===== src/rtl/conv_pkg.sv =====
// Shared definitions for the convolution datapath: default geometry,
// the window builder state encoding and the window flat-offset helper.
package conv_pkg;

   localparam int DEF_DATA_WIDTH  = 16;
   localparam int DEF_IMAGE_SIZE  = 16;
   localparam int DEF_KERNEL_SIZE = 3;
   localparam int DEF_ADDR_SIZE   = 4;

   typedef enum logic [1:0] {
      IDLE = 2'd0,
      FILL = 2'd1,
      RUN  = 2'd2
   } wb_state_t;

   // Bit offset of window element (r,c); r=0 is the oldest row, c=0 the leftmost column.
   function automatic int win_idx(input int r, input int c, input int k, input int dw);
      return (r * k + c) * dw;
   endfunction

endpackage


===== src/rtl/window_builder_line_buffer.sv =====
// One image line of storage for the window builder. Single address shared by
// the write and read ports; the read returns the value held before this
// cycle's write, so a chain of these shifts a column down by one row per accept.
module line_buffer
   import conv_pkg::*;
#(
   parameter int IMAGE_SIZE = DEF_IMAGE_SIZE,
   parameter int DATA_WIDTH = DEF_DATA_WIDTH,
   parameter int ADDR_SIZE  = DEF_ADDR_SIZE
)(
   input  logic                  clk,
   input  logic                  i_we,
   input  logic [ADDR_SIZE-1:0]  i_addr,
   input  logic [DATA_WIDTH-1:0] i_wdata,
   output logic [DATA_WIDTH-1:0] o_rdata
);

   logic [DATA_WIDTH-1:0] r_mem [IMAGE_SIZE];

   assign o_rdata = r_mem[i_addr];

   // Line storage is data only, never reset; overwritten before it is ever used.
   always_ff @(posedge clk) begin
      if (i_we) begin
         r_mem[i_addr] <= i_wdata;
      end
   end

endmodule


===== src/rtl/window_builder.sv =====
// Sliding-window generator: turns a row-major pixel stream into
// KERNEL_SIZE x KERNEL_SIZE windows with valid/ready on both sides.
// Optional feature macro: WINDOW_BUILDER_ERR_EN adds sticky protocol error
// flags err_no_sof and err_mid_sof (absent in the default build).
module window_builder
   import conv_pkg::*;
#(
   parameter int IMAGE_SIZE  = DEF_IMAGE_SIZE,
   parameter int KERNEL_SIZE = DEF_KERNEL_SIZE,
   parameter int DATA_WIDTH  = DEF_DATA_WIDTH,
   parameter int ADDR_SIZE   = DEF_ADDR_SIZE
)(
   input  logic                                        clk,
   input  logic                                        rst,
   input  logic                                        in_valid,
   output logic                                        in_ready,
   input  logic [DATA_WIDTH-1:0]                       in_data,
   input  logic                                        in_sof,
   output logic                                        out_valid,
   input  logic                                        out_ready,
   output logic [KERNEL_SIZE*KERNEL_SIZE*DATA_WIDTH-1:0] out_window,
   output logic [ADDR_SIZE-1:0]                        out_row,
   output logic [ADDR_SIZE-1:0]                        out_col,
   output logic                                        out_eof
`ifdef WINDOW_BUILDER_ERR_EN
   ,
   output logic                                        err_no_sof,
   output logic                                        err_mid_sof
`endif
);

   localparam int                   WIN_W   = KERNEL_SIZE * KERNEL_SIZE * DATA_WIDTH;
   localparam logic [ADDR_SIZE-1:0] LP_KM1  = ADDR_SIZE'(KERNEL_SIZE - 1);
   localparam logic [ADDR_SIZE-1:0] LP_LAST = ADDR_SIZE'(IMAGE_SIZE - 1);

   wb_state_t             r_state, w_state_nx;
   logic [ADDR_SIZE-1:0]  r_row, r_col, w_row_nx, w_col_nx;
   logic [ADDR_SIZE-1:0]  w_px_row, w_px_col;
   logic                  w_accept, w_store, w_emit, w_last;

   logic                  r_out_valid, r_out_eof;
   logic [ADDR_SIZE-1:0]  r_out_row, r_out_col;
   logic [WIN_W-1:0]      r_win;

   logic [DATA_WIDTH-1:0] w_lb_wd  [KERNEL_SIZE-1];
   logic [DATA_WIDTH-1:0] w_lb_rd  [KERNEL_SIZE-1];
   logic [DATA_WIDTH-1:0] w_colvec [KERNEL_SIZE];

   // An input accept is only possible when the output slot is empty or
   // being drained this cycle, so a pending window is never overwritten.
   assign in_ready = rst && (!r_out_valid || out_ready);
   assign w_accept = in_valid && in_ready;

   assign out_valid  = r_out_valid;
   assign out_window = r_win;
   assign out_row    = r_out_row;
   assign out_col    = r_out_col;
   assign out_eof    = r_out_eof;

   // Chained line buffers: line[0] takes the new pixel, line[k] takes line[k-1].
   for (genvar k = 0; k < KERNEL_SIZE - 1; k++) begin : g_lb
      if (k == 0) begin : g_head
         assign w_lb_wd[k] = in_data;
      end else begin : g_tail
         assign w_lb_wd[k] = w_lb_rd[k-1];
      end
      line_buffer #(
         .IMAGE_SIZE (IMAGE_SIZE),
         .DATA_WIDTH (DATA_WIDTH),
         .ADDR_SIZE  (ADDR_SIZE)
      ) u_line (
         .clk     (clk),
         .i_we    (w_store),
         .i_addr  (w_px_col),
         .i_wdata (w_lb_wd[k]),
         .o_rdata (w_lb_rd[k])
      );
   end

   // Column vector, top (oldest row) to bottom (incoming pixel).
   for (genvar r = 0; r < KERNEL_SIZE - 1; r++) begin : g_col
      assign w_colvec[r] = w_lb_rd[KERNEL_SIZE-2-r];
   end
   assign w_colvec[KERNEL_SIZE-1] = in_data;

   // State, row and column registers.
   always_ff @(posedge clk) begin
      if (!rst) begin
         r_state <= IDLE;
         r_row   <= '0;
         r_col   <= '0;
      end else begin
         r_state <= w_state_nx;
         r_row   <= w_row_nx;
         r_col   <= w_col_nx;
      end
   end

   // Next state, coordinate advance, and store/emit decisions for this accept.
   always_comb begin
      w_state_nx = r_state;
      w_row_nx   = r_row;
      w_col_nx   = r_col;
      w_px_row   = r_row;
      w_px_col   = r_col;
      w_store    = 1'b0;
      w_emit     = 1'b0;
      w_last     = 1'b0;
      if (w_accept) begin
         if (in_sof) begin
            // Start-of-frame always restarts at (0,0), whatever the state.
            w_store    = 1'b1;
            w_px_row   = '0;
            w_px_col   = '0;
            w_row_nx   = '0;
            w_col_nx   = ADDR_SIZE'(1);
            w_state_nx = FILL;
         end else if (r_state != IDLE) begin
            w_store = 1'b1;
            w_emit  = (r_row >= LP_KM1) && (r_col >= LP_KM1);
            w_last  = (r_row == LP_LAST) && (r_col == LP_LAST);
            if (w_last) begin
               w_row_nx   = '0;
               w_col_nx   = '0;
               w_state_nx = IDLE;
            end else begin
               if (r_col == LP_LAST) begin
                  w_col_nx = '0;
                  w_row_nx = r_row + ADDR_SIZE'(1);
               end else begin
                  w_col_nx = r_col + ADDR_SIZE'(1);
               end
               if ((r_row == LP_KM1) && (r_col == '0)) begin
                  w_state_nx = RUN;
               end
            end
         end
      end
   end

   // Window shift register: older columns move left, the new column enters at c=K-1.
   always_ff @(posedge clk) begin
      if (w_store) begin
         for (int r = 0; r < KERNEL_SIZE; r++) begin
            for (int c = 0; c < KERNEL_SIZE; c++) begin
               if (c == KERNEL_SIZE - 1) begin
                  r_win[win_idx(r, c, KERNEL_SIZE, DATA_WIDTH) +: DATA_WIDTH] <= w_colvec[r];
               end else begin
                  r_win[win_idx(r, c, KERNEL_SIZE, DATA_WIDTH) +: DATA_WIDTH] <=
                     r_win[win_idx(r, c + 1, KERNEL_SIZE, DATA_WIDTH) +: DATA_WIDTH];
               end
            end
         end
      end
   end

   // Output slot: load on an emitting accept, clear once drained, hold under backpressure.
   always_ff @(posedge clk) begin
      if (!rst) begin
         r_out_valid <= 1'b0;
         r_out_eof   <= 1'b0;
         r_out_row   <= '0;
         r_out_col   <= '0;
      end else if (w_emit) begin
         r_out_valid <= 1'b1;
         r_out_eof   <= w_last;
         r_out_row   <= w_px_row - LP_KM1;
         r_out_col   <= w_px_col - LP_KM1;
      end else if (out_ready) begin
         r_out_valid <= 1'b0;
         r_out_eof   <= 1'b0;
      end
   end

`ifdef WINDOW_BUILDER_ERR_EN
   logic r_err_no_sof, r_err_mid_sof;

   // Sticky protocol flags, cleared only by reset.
   always_ff @(posedge clk) begin
      if (!rst) begin
         r_err_no_sof  <= 1'b0;
         r_err_mid_sof <= 1'b0;
      end else begin
         if (w_accept && !in_sof && (r_state == IDLE)) begin
            r_err_no_sof <= 1'b1;
         end
         if (w_accept && in_sof && (r_state != IDLE)) begin
            r_err_mid_sof <= 1'b1;
         end
      end
   end

   assign err_no_sof  = r_err_no_sof;
   assign err_mid_sof = r_err_mid_sof;
`endif

endmodule


===== config.mk =====
export PLATFORM = ihp-sg13g2
export DESIGN_NAME = window_builder
export DESIGN_NICKNAME = d
export VERILOG_FILES = /design/src/rtl/conv_pkg.sv /design/src/rtl/window_builder_line_buffer.sv /design/src/rtl/window_builder.sv
export SDC_FILE = /design/constraint.sdc
export NUM_CORES = 1
export LEC_CHECK = 0
export CORE_MARGIN = 18
export CORE_UTILIZATION = 51
export CTS_CLUSTER_DIAMETER = 40
export DETAILED_ROUTE_END_ITERATION = 10
export DONT_BUFFER_PORTS = 1
export GPL_TIMING_DRIVEN = 0
export PLACE_DENSITY = 0.7
export SYNTH_ARGS = -nofsm -noshare
export SYNTH_HDL_FRONTEND = slang
export SYNTH_SLANG_ARGS = --single-unit

===== constraint.sdc =====
create_clock -name clk -period 2.5 [get_ports clk]
set_input_delay 0.5 -clock clk [delete_from_list [all_inputs] [get_ports clk]]
set_output_delay 0.5 -clock clk [all_outputs]
set_load 0.05 [all_outputs]

### Yosys cells after proc, flatten, opt, wreduce, memory -nomap -nowiden

Memories as Yosys holds them, arrays and structs flattened. A register that Yosys moved wholly into a read port is not among the register bits.
Cells that the tools add are included.

| operators by class | value |
|---|---|
| order comparisons | 2 |
| equality and inequality tests | 3 |
| bitwise gates (word level) | 0 |
| $mul | 0 |
| add/sub/neg operators | 4 |
| div/mod/pow operators | 0 |
| multiplexer cells | 30 |
| reduce and logical (&&, ||, !) cells | 16 |
| shift operators | 0 |

Operators with widths:

| cell | number |
|---|---|
| $mux 4 | 12 |
| $mux 1 | 14 |
| $add 4x1->4 const B | 2 |
| $eq 4x4->1 const B | 2 |
| $ge 4x2->1 const B | 2 |
| $mux 2 | 4 |
| $sub 4x2->4 const B | 2 |
| $reduce_and 3->1 | 2 |
| $reduce_bool 2->1 | 3 |
| $reduce_bool 3->1 | 2 |
| $logic_and 1x1->1 | 5 |
| $eq 4x2->1 const B | 1 |
| $logic_not 4->1 | 1 |
| $reduce_and 2->1 | 1 |
| $logic_not 1->1 | 1 |
| $logic_or 1x1->1 | 1 |

| word-level totals | value |
|---|---|
| logic and storage cells | 65 |
| bits in writable memories | 512 |
| bits in read-only memories | 0 |
| memories kept | 2 |
| bits of input ports | 21 |
| latch bits | 0 |
| bits in registers | 164 |
| output and inout port bits | 155 |

Memories:

| memory | depth | bits a word | read ports | clocked after Yosys merged registers in | write ports | line | RTL |
|---|---|---|---|---|---|---|---|
| g_lb[0].u_line.r_mem | 16 | 16 | 1 | 0 | 1 | window_builder_line_buffer.sv:18 | `logic [DATA_WIDTH-1:0] r_mem [IMAGE_SIZE];` |
| g_lb[1].u_line.r_mem | 16 | 16 | 1 | 1 | 1 | window_builder_line_buffer.sv:18 |  |

### Longest topological paths before layout

Gate-level depths: netlist (run 1).

| depth | value |
|---|---|
| depth in word-level cells | 7 |
| depth in mapped cells | 12 |
| mapped depth without buffers | 6 |

### Modules after synthesis

Synthesis (run 1) repeated with hierarchy kept, for this count alone.

| unflattened totals | value |
|---|---|
| cell total of the unflattened synthesis | 1919 |
| area total of the unflattened synthesis | 55529.1 µm² |

By module, submodules not included:

| module | cells each | area each (µm²) | sequential area each (µm²) | times used |
|---|---|---|---|---|
| line_buffer | 741 | 21697.2 | 12541.1 | 2 |
| window_builder | 437 | 12134.7 | 8034.2 | 1 |

### Worst setup path before layout (run 1)

No wires, ideal clock.

| path | value |
|---|---|
| path type | input-to-reg |
| start | in out_ready |
| end | mem g_lb[0].u_line.r_mem[1][10] (netlist bit) |
| arrival time | 1535 ps |
| setup time | 118 ps |
| cell stages on the path | 10 |
| buffers on the path | 6 |
| data required time | 2382 ps |
| setup slack | 847 ps |
| cell sequence | nand2b_2 buf_8 and4_1 buf_8 buf_16 or4_1 buf_1 buf_4 buf_4 mux2_1 |

| between the ends | value |
|---|---|
| word-level cells in the longest chain between the ends | 6 |
| elaborated cells on any way between the ends | 7 |
| those cells by class | mux: 4; reduce/logical: 3 |

RTL lines:

| what | line | RTL |
|---|---|---|
| start, declared | window_builder.sv:20 | `input logic out_ready,` |
| $logic_or 1x1->1 * | window_builder.sv:51 | `assign in_ready = rst && (!r_out_valid \|\| out_ready);` |
| $logic_and 1x1->1 * | window_builder.sv:51 |  |
| $logic_and 1x1->1 * | window_builder.sv:52 | `assign w_accept = in_valid && in_ready;` |
| $mux 1 | window_builder.sv:109 | `if (w_accept) begin` |
| $mux 1 | window_builder_line_buffer.sv:24 | `if (i_we) begin` |
| $mux 1 (implied by the code) | window_builder_line_buffer.sv:25 | `r_mem[i_addr] <= i_wdata;` |
| end, declared | window_builder_line_buffer.sv:18 |  |

Every way passes the cells marked *; elsewhere a longest branch is shown, timed or not.

### Worst setup path after layout (run 1)

| path | value |
|---|---|
| start | reg r_col[3] |
| end | mem g_lb[0].u_line.r_mem[12][14] (netlist bit) |

| between the ends | value |
|---|---|
| word-level cells in the longest chain between the ends | 2 |

RTL lines:

| what | line | RTL |
|---|---|---|
| start, declared | window_builder.sv:37 | `logic [ADDR_SIZE-1:0] r_row, r_col, w_row_nx, w_col_nx;` |
| start signal, assigned | window_builder.sv:95 | `r_col <= w_col_nx;` |
| $mux 4 | window_builder.sv:110 | `if (in_sof) begin` |
| $mux 4 * | window_builder.sv:109 |  |

Marked as above.

==> run summary, run 1 <==
Outcome - finished with violations
Failing checks - fanout limit
Die height - 372.8 um
Routed Metal2 length - 75.02 mm
Crit Path Class - flop to flop
TritonRoute pass-1 iters - 5
Clk pwr share - 44.8%
Fin cells - 3856
CTS H-tree depth - 5
All-Layer GR Usage - 14.91%
Hold buffer count at CTS - 0
Tot Pwr - 34910 uW
Worst path bufs/invs - 9
Hold path depth - 2
Multi-input gate area - 20260 um^2
Register area share after synthesis - 57.25%
Ratio of cells with drive above 1 in the final layout - 14.57%
MaxCap Viol Count - 0
Detailed-placement wirelength estimate - 129.3 mm
Routability Congestion - 0.5138
Min-delay worst type - flop to flop
Metal3 wire len - 71.56 mm
GRT overflow - 0
Metal2 Track Usage GR - 34.69%
Synth unique cells - 38
DRC viols - 0
Part of the power in registers - 50.7%
FF+latch count, synth - 676
Top area cells in the synthesized netlist - dfrbpq_1, mux2_1, o21ai_1
Die area - 139000 um^2
Antenna cell count - 0
Vias - 24.89k
IO buf count - 0
Fin crit share - 98.63%
Metal4 wire length - 14.80 mm
First-pass GRT wire length - 223.8 mm
WL/cell - 42.20 um
Data arrival time of the worst path - 2.74 ns
Fillers - 4969
CTS tree - built
CP Cell Sequence - buf_4 > buf_1 > and2_1 > buf_2 > buf_2 > and3_1 > buf_2 > buf_8 > buf_1 > buf_8 > buf_1 > mux2_1
Nature of the critical path startpoint - flop
Longest Clk Path Bufs - 4
VDD IR max - 0.008892 V
Nets - 3795
Rel. slew slack - 78.33%
Via density per instance - 6.454
Reg area - 33120 um^2
CTS clock-pin slew for the worst setup and hold paths - 0.02 ns
Comb pwr share - 4.5%
Final setup skew - 0.02070 ns
Synthesized area - 57850 um^2
Cts bufs inserted - 176
Post-synth top area cell - dfrbpq_1
Area delta synth->final - 27.62%
Metal4 Resource Use GR - 2.053%
Iteration-0 DRC Markers - 2141
Largest net degree at the start of global routing - 17
# placed instances - 3592
P_int - 27780 uW
Hold EP - g_lb[1].u_line.r_mem[4][5]$_DFFE_PP_
# rows - 88
Reg2Reg Launch Point - r_col[3]$_SDFFE_PN0P_
Final WL - 162.7 mm
GR peak layer - Metal2
Mean Syn Cell Area - 21.43 um^2
TritonCTS Sinks - 676
Setup crit end kind - flop
Worst Max-Slew Pin Slew - 0.5433 ns
Ports - 176
Synth Warn # - 2
Initial Utilization - 51.68%
Final Setup Violations - 0
Antenna-violating nets left - 0
Core ar. - 111900 um^2
Critical Path Fanout Max - 8
TNS Setup - 0 ns
Max Freq - 0.4055 GHz
Initial antenna violation count - 1
Leakage - 3.012 uW
Final hold violation count - 0
Clk root buf - buf_16
Max-slew violation count - 0
Tap cell count - 0
Power per Cell Area - 472.9 nW/um^2
Reg2reg setup slack - 0.03 ns
Final core utilization - 65.96%
Max-fanout violation count - 1
Worst r2r dst - g_lb[0].u_line.r_mem[12][14]$_DFFE_PP_
Worst-skew pair later-pin latency - 0.41 ns
RSZ-0062 raised after global routing - no
Vias in the first global route - 24.59k
Sw Share - 20.42%
Critical path required time - 2.77 ns
Final Critical Period - 2.466 ns
Hold path start - g_lb[1].u_line.r_mem[4][5]$_DFFE_PP_
Reg2reg path depth - 12
Top delay family on crit path - buffers and inverters
Crit-path max cell delay - 0.26 ns
Net Sw Power - 7127 uW
Crit-path slowest cell - buf_1
Metal3 Track Usage GR - 23.79%
Die span in x - 372.8 um
Cells after Synth - 2699
Yosys top cell area share - 57.25%
## per-stage QoR
stage	worst slack, ns	hold WS, ns	cell area, um^2
6_report	0.03413	0.2822	73820
5_1_grt	0.0004645	0.2318	73820
4_1_cts	0.004080	0.2441	73700
3_5_place_dp	-1.285	0.2754	64330
3_3_place_gp	0.3206	0.2698	62750
2_1_floorplan	0.8471	0.2602	62750
## logic make-up after synthesis
kind of cell / count (synthesis) / share of synthesized area (%)
AO/OA/AOI/OAI: 538 / 9.045
XOR/XNOR: 6 / 0.1506
buffers and inverters: 351 / 7.845
flip-flops: 676 / 57.25
multiplexers: 497 / 16.69
other: 1 / 0.01255
AND/OR/NAND/NOR: 630 / 9.002
## how the worst max path moves through the flow
stage | from | end | slack, ns | depth (start not counted)
after detailed placement | r_col[1]$_SDFFE_PN0P_ | out_window[34]$_DFFE_PP_ | -1.28 | 16
after global routing | r_col[0]$_SDFFE_PN0P_ | out_window[36]$_DFFE_PP_ | 0.0005 | 13
final | r_col[3]$_SDFFE_PN0P_ | g_lb[0].u_line.r_mem[12][14]$_DFFE_PP_ | 0.03 | 12
after CTS | r_col[3]$_SDFFE_PN0P_ | g_lb[0].u_line.r_mem[12][14]$_DFFE_PP_ | 0.004 | 12
after floorplan | out_ready | g_lb[0].u_line.r_mem[1][10]$_DFFE_PP_ | 0.85 | 10
after global placement | out_ready | g_lb[1].u_line.r_mem[0][7]$_DFFE_PP_ | 0.32 | 10
## power by group through the flow
| stage | logic [uW] | registers, uW | clock network, uW |
|---|---|---|---|
| global placement | 1370 | 17800 | 0 |
| floorplan | 1050 | 17500 | 0 |
| detailed placement | 1480 | 17800 | 0 |
| finish | 1560 | 17700 | 15600 |
| CTS | 1500 | 17700 | 15600 |
| global route | 1680 | 17800 | 16100 |
## state kept, by name (all words and copies together), names as in the netlist
name               flops
out_row                4
out_window           144
r_state                2
r_row                  4
out_eof                1
out_col                4
out_valid              1
r_col                  4
g_lb.u_line.r_mem    512
## layer usage
metal | vias up | share of wire [%]
Metal1 | 11560 | -
Metal2 | 11800 | 46
Metal3 | 1425 | 44
Metal4 | 99 | 9.1
Metal5 | - | 0.83
## cells in the final DEF (no fill, tap or decap), types with 2 or more instances in the layout
master / instances
tiehi: 676
dfrbpq_1: 675
mux2_1: 465
o21ai_1: 267
buf_1: 214
nand2_1: 192
buf_16: 187
nor2_1: 159
a21oi_1: 149
buf_2: 124
buf_8: 97
buf_4: 91
inv_1: 81
nor3_1: 70
a22oi_1: 68
nand2b_1: 46
nand3_1: 37
nor2b_1: 36
mux4_1: 32
a221oi_1: 28
inv_2: 26
and2_1: 23
or2_1: 21
a21o_1: 17
inv_4: 13
a21oi_2: 9
nand4_1: 8
nor4_1: 6
nor2_2: 5
and3_1: 5
nand3b_1: 5
and4_1: 4
nor3_2: 4
xnor2_1: 4
or4_1: 3
xor2_1: 2
## synth_stat cells
cell type	n
dfrbpq_1	676
mux2_1	465
o21ai_1	267
nand2_1	193
nor2_1	159
a21oi_1	155
buf_2	84
buf_4	77
buf_8	73
nor3_1	73
a22oi_1	68
inv_1	59
buf_1	52
nand2b_1	46
nand3_1	37
nor2b_1	37
mux4_1	32
a221oi_1	28
and2_1	23
or2_1	21
a21o_1	17
nand4_1	8
nor4_1	7
and3_1	5
buf_16	5
nand3b_1	5
nor2_2	5
and4_1	4
xnor2_1	4
a21oi_2	3
or4_1	3
xor2_1	2
and3_2	1
inv_4	1
nand2b_2	1
nor3_2	1
or3_1	1
tiehi	1
## tightest hold or removal path, delay by kind of cell, from the launching register on
kind | cells | cell delay, ns
flip-flops | 1 | 0.17
AND/OR/NAND/NOR | 1 | 0.04
AO/OA/AOI/OAI | 1 | 0.04
## area by class of cell
cell class	count	share of cell area [%]
Tie cell	676	6.646
Clock inverter	60	0.5948
Clock buffer	200	11.76
Multi-Input combinational cell	1671	27.44
Inverter	60	0.4498
Timing Repair Buffer	222	2.519
Buffer	291	5.729
Sequential cell	676	44.86
## what timing repair did
| item | CTS | global route |
|---|---|---|
| setup buffers | 0 | 3 |
| resized for setup | 72 | 27 |
| endpoints found under the setup margin | 312 | 136 |
| pin swaps | 9 | 9 |
Power figures use the tool's default switching activity.
==> run 2, diff against run 1 <==
==> constraint.sdc (replaced) <==
create_clock -name clk -period 2.5 [get_ports clk]
set_input_delay 0.25 -clock clk [delete_from_list [all_inputs] [get_ports clk]]
set_output_delay 0.25 -clock clk [all_outputs]
set_load 0.05 [all_outputs]
==> run summary, run 2 (synthesized netlist as in run 1, its figures left out) <==
Failing checks - fanout limit
RSZ-0062 raised after global routing - no
Iteration-0 DRC Markers - 2212
Core ar. - 111900 um^2
# rows - 88
Most frequent cells in the layout - tiehi, dfrbpq_1, mux2_1
Outcome - finished with violations
Rel. slew slack - 78.42%
CTS clock-pin slew for the worst setup and hold paths - 0.02 ns
GRT overflow - 0
Top reg by flops - g_lb.u_line.r_mem
Nature of the critical path startpoint - flop
DRC viols - 0
Clk root buf - buf_16
Initial antenna violation count - 1
Setup crit end kind - flop
Antenna-violating nets left - 0
Critical Path Fanout Max - 8
Ratio of cells with drive above 1 in the final layout - 14.57%
Power per Cell Area - 472.9 nW/um^2
Crit Path Class - flop to flop
MaxCap Viol Count - 0
IO buf count - 0
Data arrival time of the worst path - 2.75 ns
Max Freq - 0.4044 GHz
First-pass GRT wire length - 223.9 mm
Die height - 372.8 um
Leakage - 3.011 uW
Longest Clk Path Bufs - 4
Final setup skew - 0.02107 ns
Ports - 176
Largest net degree at the start of global routing - 17
All-Layer GR Usage - 14.91%
Area delta synth->final - 27.67%
Vias in the first global route - 24.60k
Min-delay worst type - primary input to flop
Detailed-placement wirelength estimate - 129.3 mm
Commonest non-fill, non-tap cell in the layout - tiehi
WL/cell - 42.15 um
Vias - 24.92k
Fin cells - 3858
Finished Cell Area - 73860 um^2
Nets - 3797
Die area - 139000 um^2
Final Critical Period - 2.473 ns
Routability Congestion - 0.5138
Final Setup Violations - 0
Fin crit share - 98.91%
Worst-skew pair later-pin latency - 0.41 ns
CTS H-tree depth - 5
Cts bufs inserted - 176
Final hold violation count - 0
Worst Max-Slew Pin Slew - 0.5412 ns
Max-fanout violation count - 1
Via density per instance - 6.459
TritonCTS Sinks - 676
Final WL - 162.6 mm
# placed instances - 3592
CTS tree - built
VDD IR max - 0.008901 V
Antenna cell count - 0
Placed Area - 64330 um^2
Die span in x - 372.8 um
Tap cell count - 0
Max-slew violation count - 0
TritonRoute pass-1 iters - 5
Critical path required time - 2.77 ns
Initial Utilization - 51.68%
Number of flip-flops in the largest register - 512
[run 2: cell types whose count changed in the layout (fill, tap and decap cells not counted)]
| cell | before | now |
|---|---|---|
| dlygate4sd3_1 | 0 | 2 |
[run 2: per-layer routing]
| metal | part of all wire, % | up-vias | routed length, um | track usage [%] |
|---|---|---|---|---|
| Metal3 | 44 | 1392 | 71730 | 23.80 |
| Metal1 | - | 11570 | - | - |
| Metal5 | 0.75 | - | 1222 | 0.2656 |
| Metal4 | 9.5 | 89 | 15390 | 2.053 |
| Metal2 | 46 | 11870 | 74290 | 34.71 |
[run 2: power breakdown]
group / internal (uW) / switching, uW
Combinational: 674 / 884
Clock: 11200 / 4430
Sequential: 15900 / 1820
Total: 27800 / 7140
[run 2: layout make-up]
| cell class | instances | area [um^2] |
|---|---|---|
| clock inverter | 60 | 439.1 |
| fill | 4965 | 38070 |
| buffer | 291 | 4229 |
| clock buffer | 200 | 8680 |
| sequential | 676 | 33120 |
| inverter | 60 | 332.0 |
| timing repair buffer | 224 | 1892 |
| tie | 676 | 4906 |
| multi-input combinational | 1671 | 20260 |
[run 2: worst paths after layout]
path | startpoint | to | slack [ns] | cells past startpoint
max | r_col[3]$_SDFFE_PN0P_ | g_lb[0].u_line.r_mem[12][14]$_DFFE_PP_ | 0.03 | 12
min | out_ready | out_valid$_SDFFE_PN0P_ | 0.11 | 3
max reg2reg | r_col[3]$_SDFFE_PN0P_ | g_lb[0].u_line.r_mem[12][14]$_DFFE_PP_ | 0.03 | 12
min reg2reg | g_lb[1].u_line.r_mem[13][1]$_DFFE_PP_ | g_lb[1].u_line.r_mem[13][1]$_DFFE_PP_ | 0.28 | 2
[run 2: what timing repair did]
action,in CTS,in global routing
setup buffers,0,3
setup endpoints to repair,311,151
resized for setup,71,28
hold endpoints to repair,2,0
pin swaps,9,9
hold buffers,2,0
[run 2: worst max-delay path, stage by stage (launching register included)]
cell and delay [ns]:
dfrbpq_1 0.20, buf_4 0.11, buf_1 0.25, and2_1 0.15, buf_2 0.10, buf_2 0.19
and3_1 0.20, buf_2 0.15, buf_8 0.10, buf_1 0.24, buf_8 0.15, buf_1 0.25
mux2_1 0.23
[run 2: through the flow]
| step | TNS (ns) | hold slack, ns | total power [uW] | setup WS [ns] | utilization, % |
|---|---|---|---|---|---|
| final | 0 | 0.1068 | 34920 | 0.02731 | 65.99 |
| after global routing | 0 | 0.06254 | 35590 | 0.0004645 | 65.99 |
| after floorplan | 0 | 0.2602 | 18590 | 1.034 | - |
| after detailed placement | -141.39 | 0.2754 | 19330 | -1.285 | 57.47 |
| after CTS | 0 | 0.06649 | 34840 | 0.004080 | 65.88 |
| after global placement | 0 | 0.2698 | 19180 | 0.4790 | 56.06 |
==> run 3, diff against run 2 <==
--- a/config.mk
+++ b/config.mk
@@ -7,6 +7,7 @@
 export LEC_CHECK = 0
 export CORE_MARGIN = 18
 export CORE_UTILIZATION = 51
+export CTS_BUF_LIST = sg13g2_buf_16
 export CTS_CLUSTER_DIAMETER = 40
 export DETAILED_ROUTE_END_ITERATION = 10
 export DONT_BUFFER_PORTS = 1
==> constraint.sdc (replaced) <==
create_clock -name clk -period 2.5 [get_ports clk]
set_input_delay 0.25 -clock clk [delete_from_list [all_inputs] [get_ports clk]]
set_output_delay 0.25 -clock clk [all_outputs]
set_load 0.005 [all_outputs]
==> run summary, run 3 (synthesized netlist as in run 1, its figures left out) <==
Outcome - finished with violations
Failing checks - fanout limit
Ports - 176
Leakage - 3.018 uW
CTS clock-pin slew for the worst setup and hold paths - 0.02 ns
All-Layer GR Usage - 14.91%
Worst path bufs/invs - 9
Nets - 3797
Via density per instance - 6.461
Die area - 139000 um^2
First-pass GRT wire length - 224.0 mm
Hold WS - 0.1080 ns
VDD IR max - 0.01627 V
# rows - 88
Routability Congestion - 0.5138
Longest Clk Path Bufs - 4
WL/cell - 42.14 um
Crit-path slowest cell - buf_1
Setup crit end kind - flop
Most frequent cells in the layout - dfrbpq_1, tiehi, mux2_1
Final Critical Period - 2.482 ns
Final WL - 162.6 mm
Data arrival time of the worst path - 2.75 ns
Crit Path Class - flop to flop
Final hold violation count - 0
Cts bufs inserted - 176
Worst-skew pair later-pin latency - 0.41 ns
Power per Cell Area - 451.8 nW/um^2
Antenna-violating nets left - 0
Clk root buf - buf_16
Final Setup Violations - 0
Final setup skew - 0.01546 ns
Critical Path Fanout Max - 8
Max Freq - 0.4029 GHz
Initial Utilization - 51.68%
IO buf count - 0
Vias in the first global route - 24.66k
Hold EP - out_valid$_SDFFE_PN0P_
Core ar. - 111900 um^2
Area delta synth->final - 27.21%
TritonCTS Sinks - 676
Worst r2r dst - g_lb[0].u_line.r_mem[12][14]$_DFFE_PP_
Nature of the critical path startpoint - flop
Die span in x - 372.8 um
Reg2Reg Launch Point - r_col[3]$_SDFFE_PN0P_
Min-delay worst type - primary input to flop
Worst Max-Slew Pin Slew - 0.5350 ns
Detailed-placement wirelength estimate - 129.3 mm
Max-fanout violation count - 1
RSZ-0062 raised after global routing - no
Rel. slew slack - 78.66%
Vias - 24.93k
Number of flip-flops in the largest register - 512
Iteration-0 DRC Markers - 2126
Reg2reg setup slack - 0.02 ns
CTS tree - built
Top delay family on crit path - buffers and inverters
TNS Setup - 0 ns
DRC viols - 0
Fin crit share - 99.29%
Reg2reg path depth - 12
Tap cell count - 0
Antenna cell count - 0
TritonRoute pass-1 iters - 5
Initial antenna violation count - 1
MaxCap Viol Count - 0
Hold path start - out_ready
Hold path depth - 3
Ratio of cells with drive above 1 in the final layout - 14.31%
CP Cell Sequence - buf_4 > buf_1 > and2_1 > buf_2 > buf_2 > and3_1 > buf_2 > buf_8 > buf_1 > buf_8 > buf_1 > mux2_1
CTS H-tree depth - 5
GRT overflow - 0
Critical path required time - 2.77 ns
Largest net degree at the start of global routing - 17
Crit-path max cell delay - 0.26 ns
Die height - 372.8 um
Top reg by flops - g_lb.u_line.r_mem
Max-slew violation count - 0
[run 3: cell types whose count changed in the layout (fill, tap and decap cells not counted), sizes merged]
cell / delta
buf: -18
inv: +18
[run 3: layout make-up]
class                   instances  area [um^2]
inverters                      60        332.0
plain buffers                 291         4229
fillers                      4989        38340
clock buffers                 182         8256
flip-flops and latches        676        33120
multi-input cells            1671        20250
clock inverters                78        635.0
tie cells                     676         4906
repair buffers                224         1863
[run 3: report_power, final]
group,total (uW),internal (uW),switching [uW]
logic,1560,672,885
registers,16500,15900,580
clock network,15200,10800,4450
total,33200,27300,5920
[run 3: worst max-delay path by stage]
stage / start / end / slack, ns / depth (start not counted)
4_1_cts: r_col[3]$_SDFFE_PN0P_ / g_lb[0].u_line.r_mem[12][14]$_DFFE_PP_ / 0.005 / 12
5_1_grt: out_valid$_SDFFE_PN0P_ / g_lb[0].u_line.r_mem[0][12]$_DFFE_PP_ / 0.0009 / 14
3_3_place_gp: r_col[1]$_SDFFE_PN0P_ / out_window[38]$_DFFE_PP_ / 0.56 / 10
3_5_place_dp: r_col[1]$_SDFFE_PN0P_ / out_window[34]$_DFFE_PP_ / -1.28 / 16
6_report: r_col[3]$_SDFFE_PN0P_ / g_lb[0].u_line.r_mem[12][14]$_DFFE_PP_ / 0.02 / 12
2_1_floorplan: out_ready / g_lb[0].u_line.r_mem[1][10]$_DFFE_PP_ / 1.11 / 10
[run 3: tightest hold or removal path: stages]
cell	delay, ns
nand2b_2	0.07
buf_8	0.08
a21oi_1	0.06
[run 3: stage by stage]
stage | util (%) | cell area (um^2) | power (uW) | cells | worst slack [ns]
CTS | 65.67 | 73500 | 33170 | 3854 | 0.004693
global placement | 56.06 | 62750 | 17930 | 3374 | 0.5578
floorplan | - | 62750 | 17340 | 3374 | 1.110
detailed placement | 57.47 | 64330 | 18080 | 3592 | -1.285
finish | 65.75 | 73590 | 33250 | 3858 | 0.01770
global route | 65.75 | 73590 | 33920 | 3858 | 0.0008595
[run 3: timing repair]
item	CTS	global route
resized for setup	70	17
hold buffers	2	0
endpoints found under the setup margin	254	131
endpoints found under the hold margin	2	0
pin swaps	8	7
setup buffers	0	3
[run 3: layer usage]
| metal | vias up | track usage, % | wire [um] |
|---|---|---|---|
| Metal1 | 11570 | - | - |
| Metal3 | 1420 | 23.88 | 71790 |
| Metal4 | 87 | 2.062 | 15040 |
| Metal2 | 11850 | 34.61 | 74560 |
| Metal5 | - | 0.2656 | 1170 |
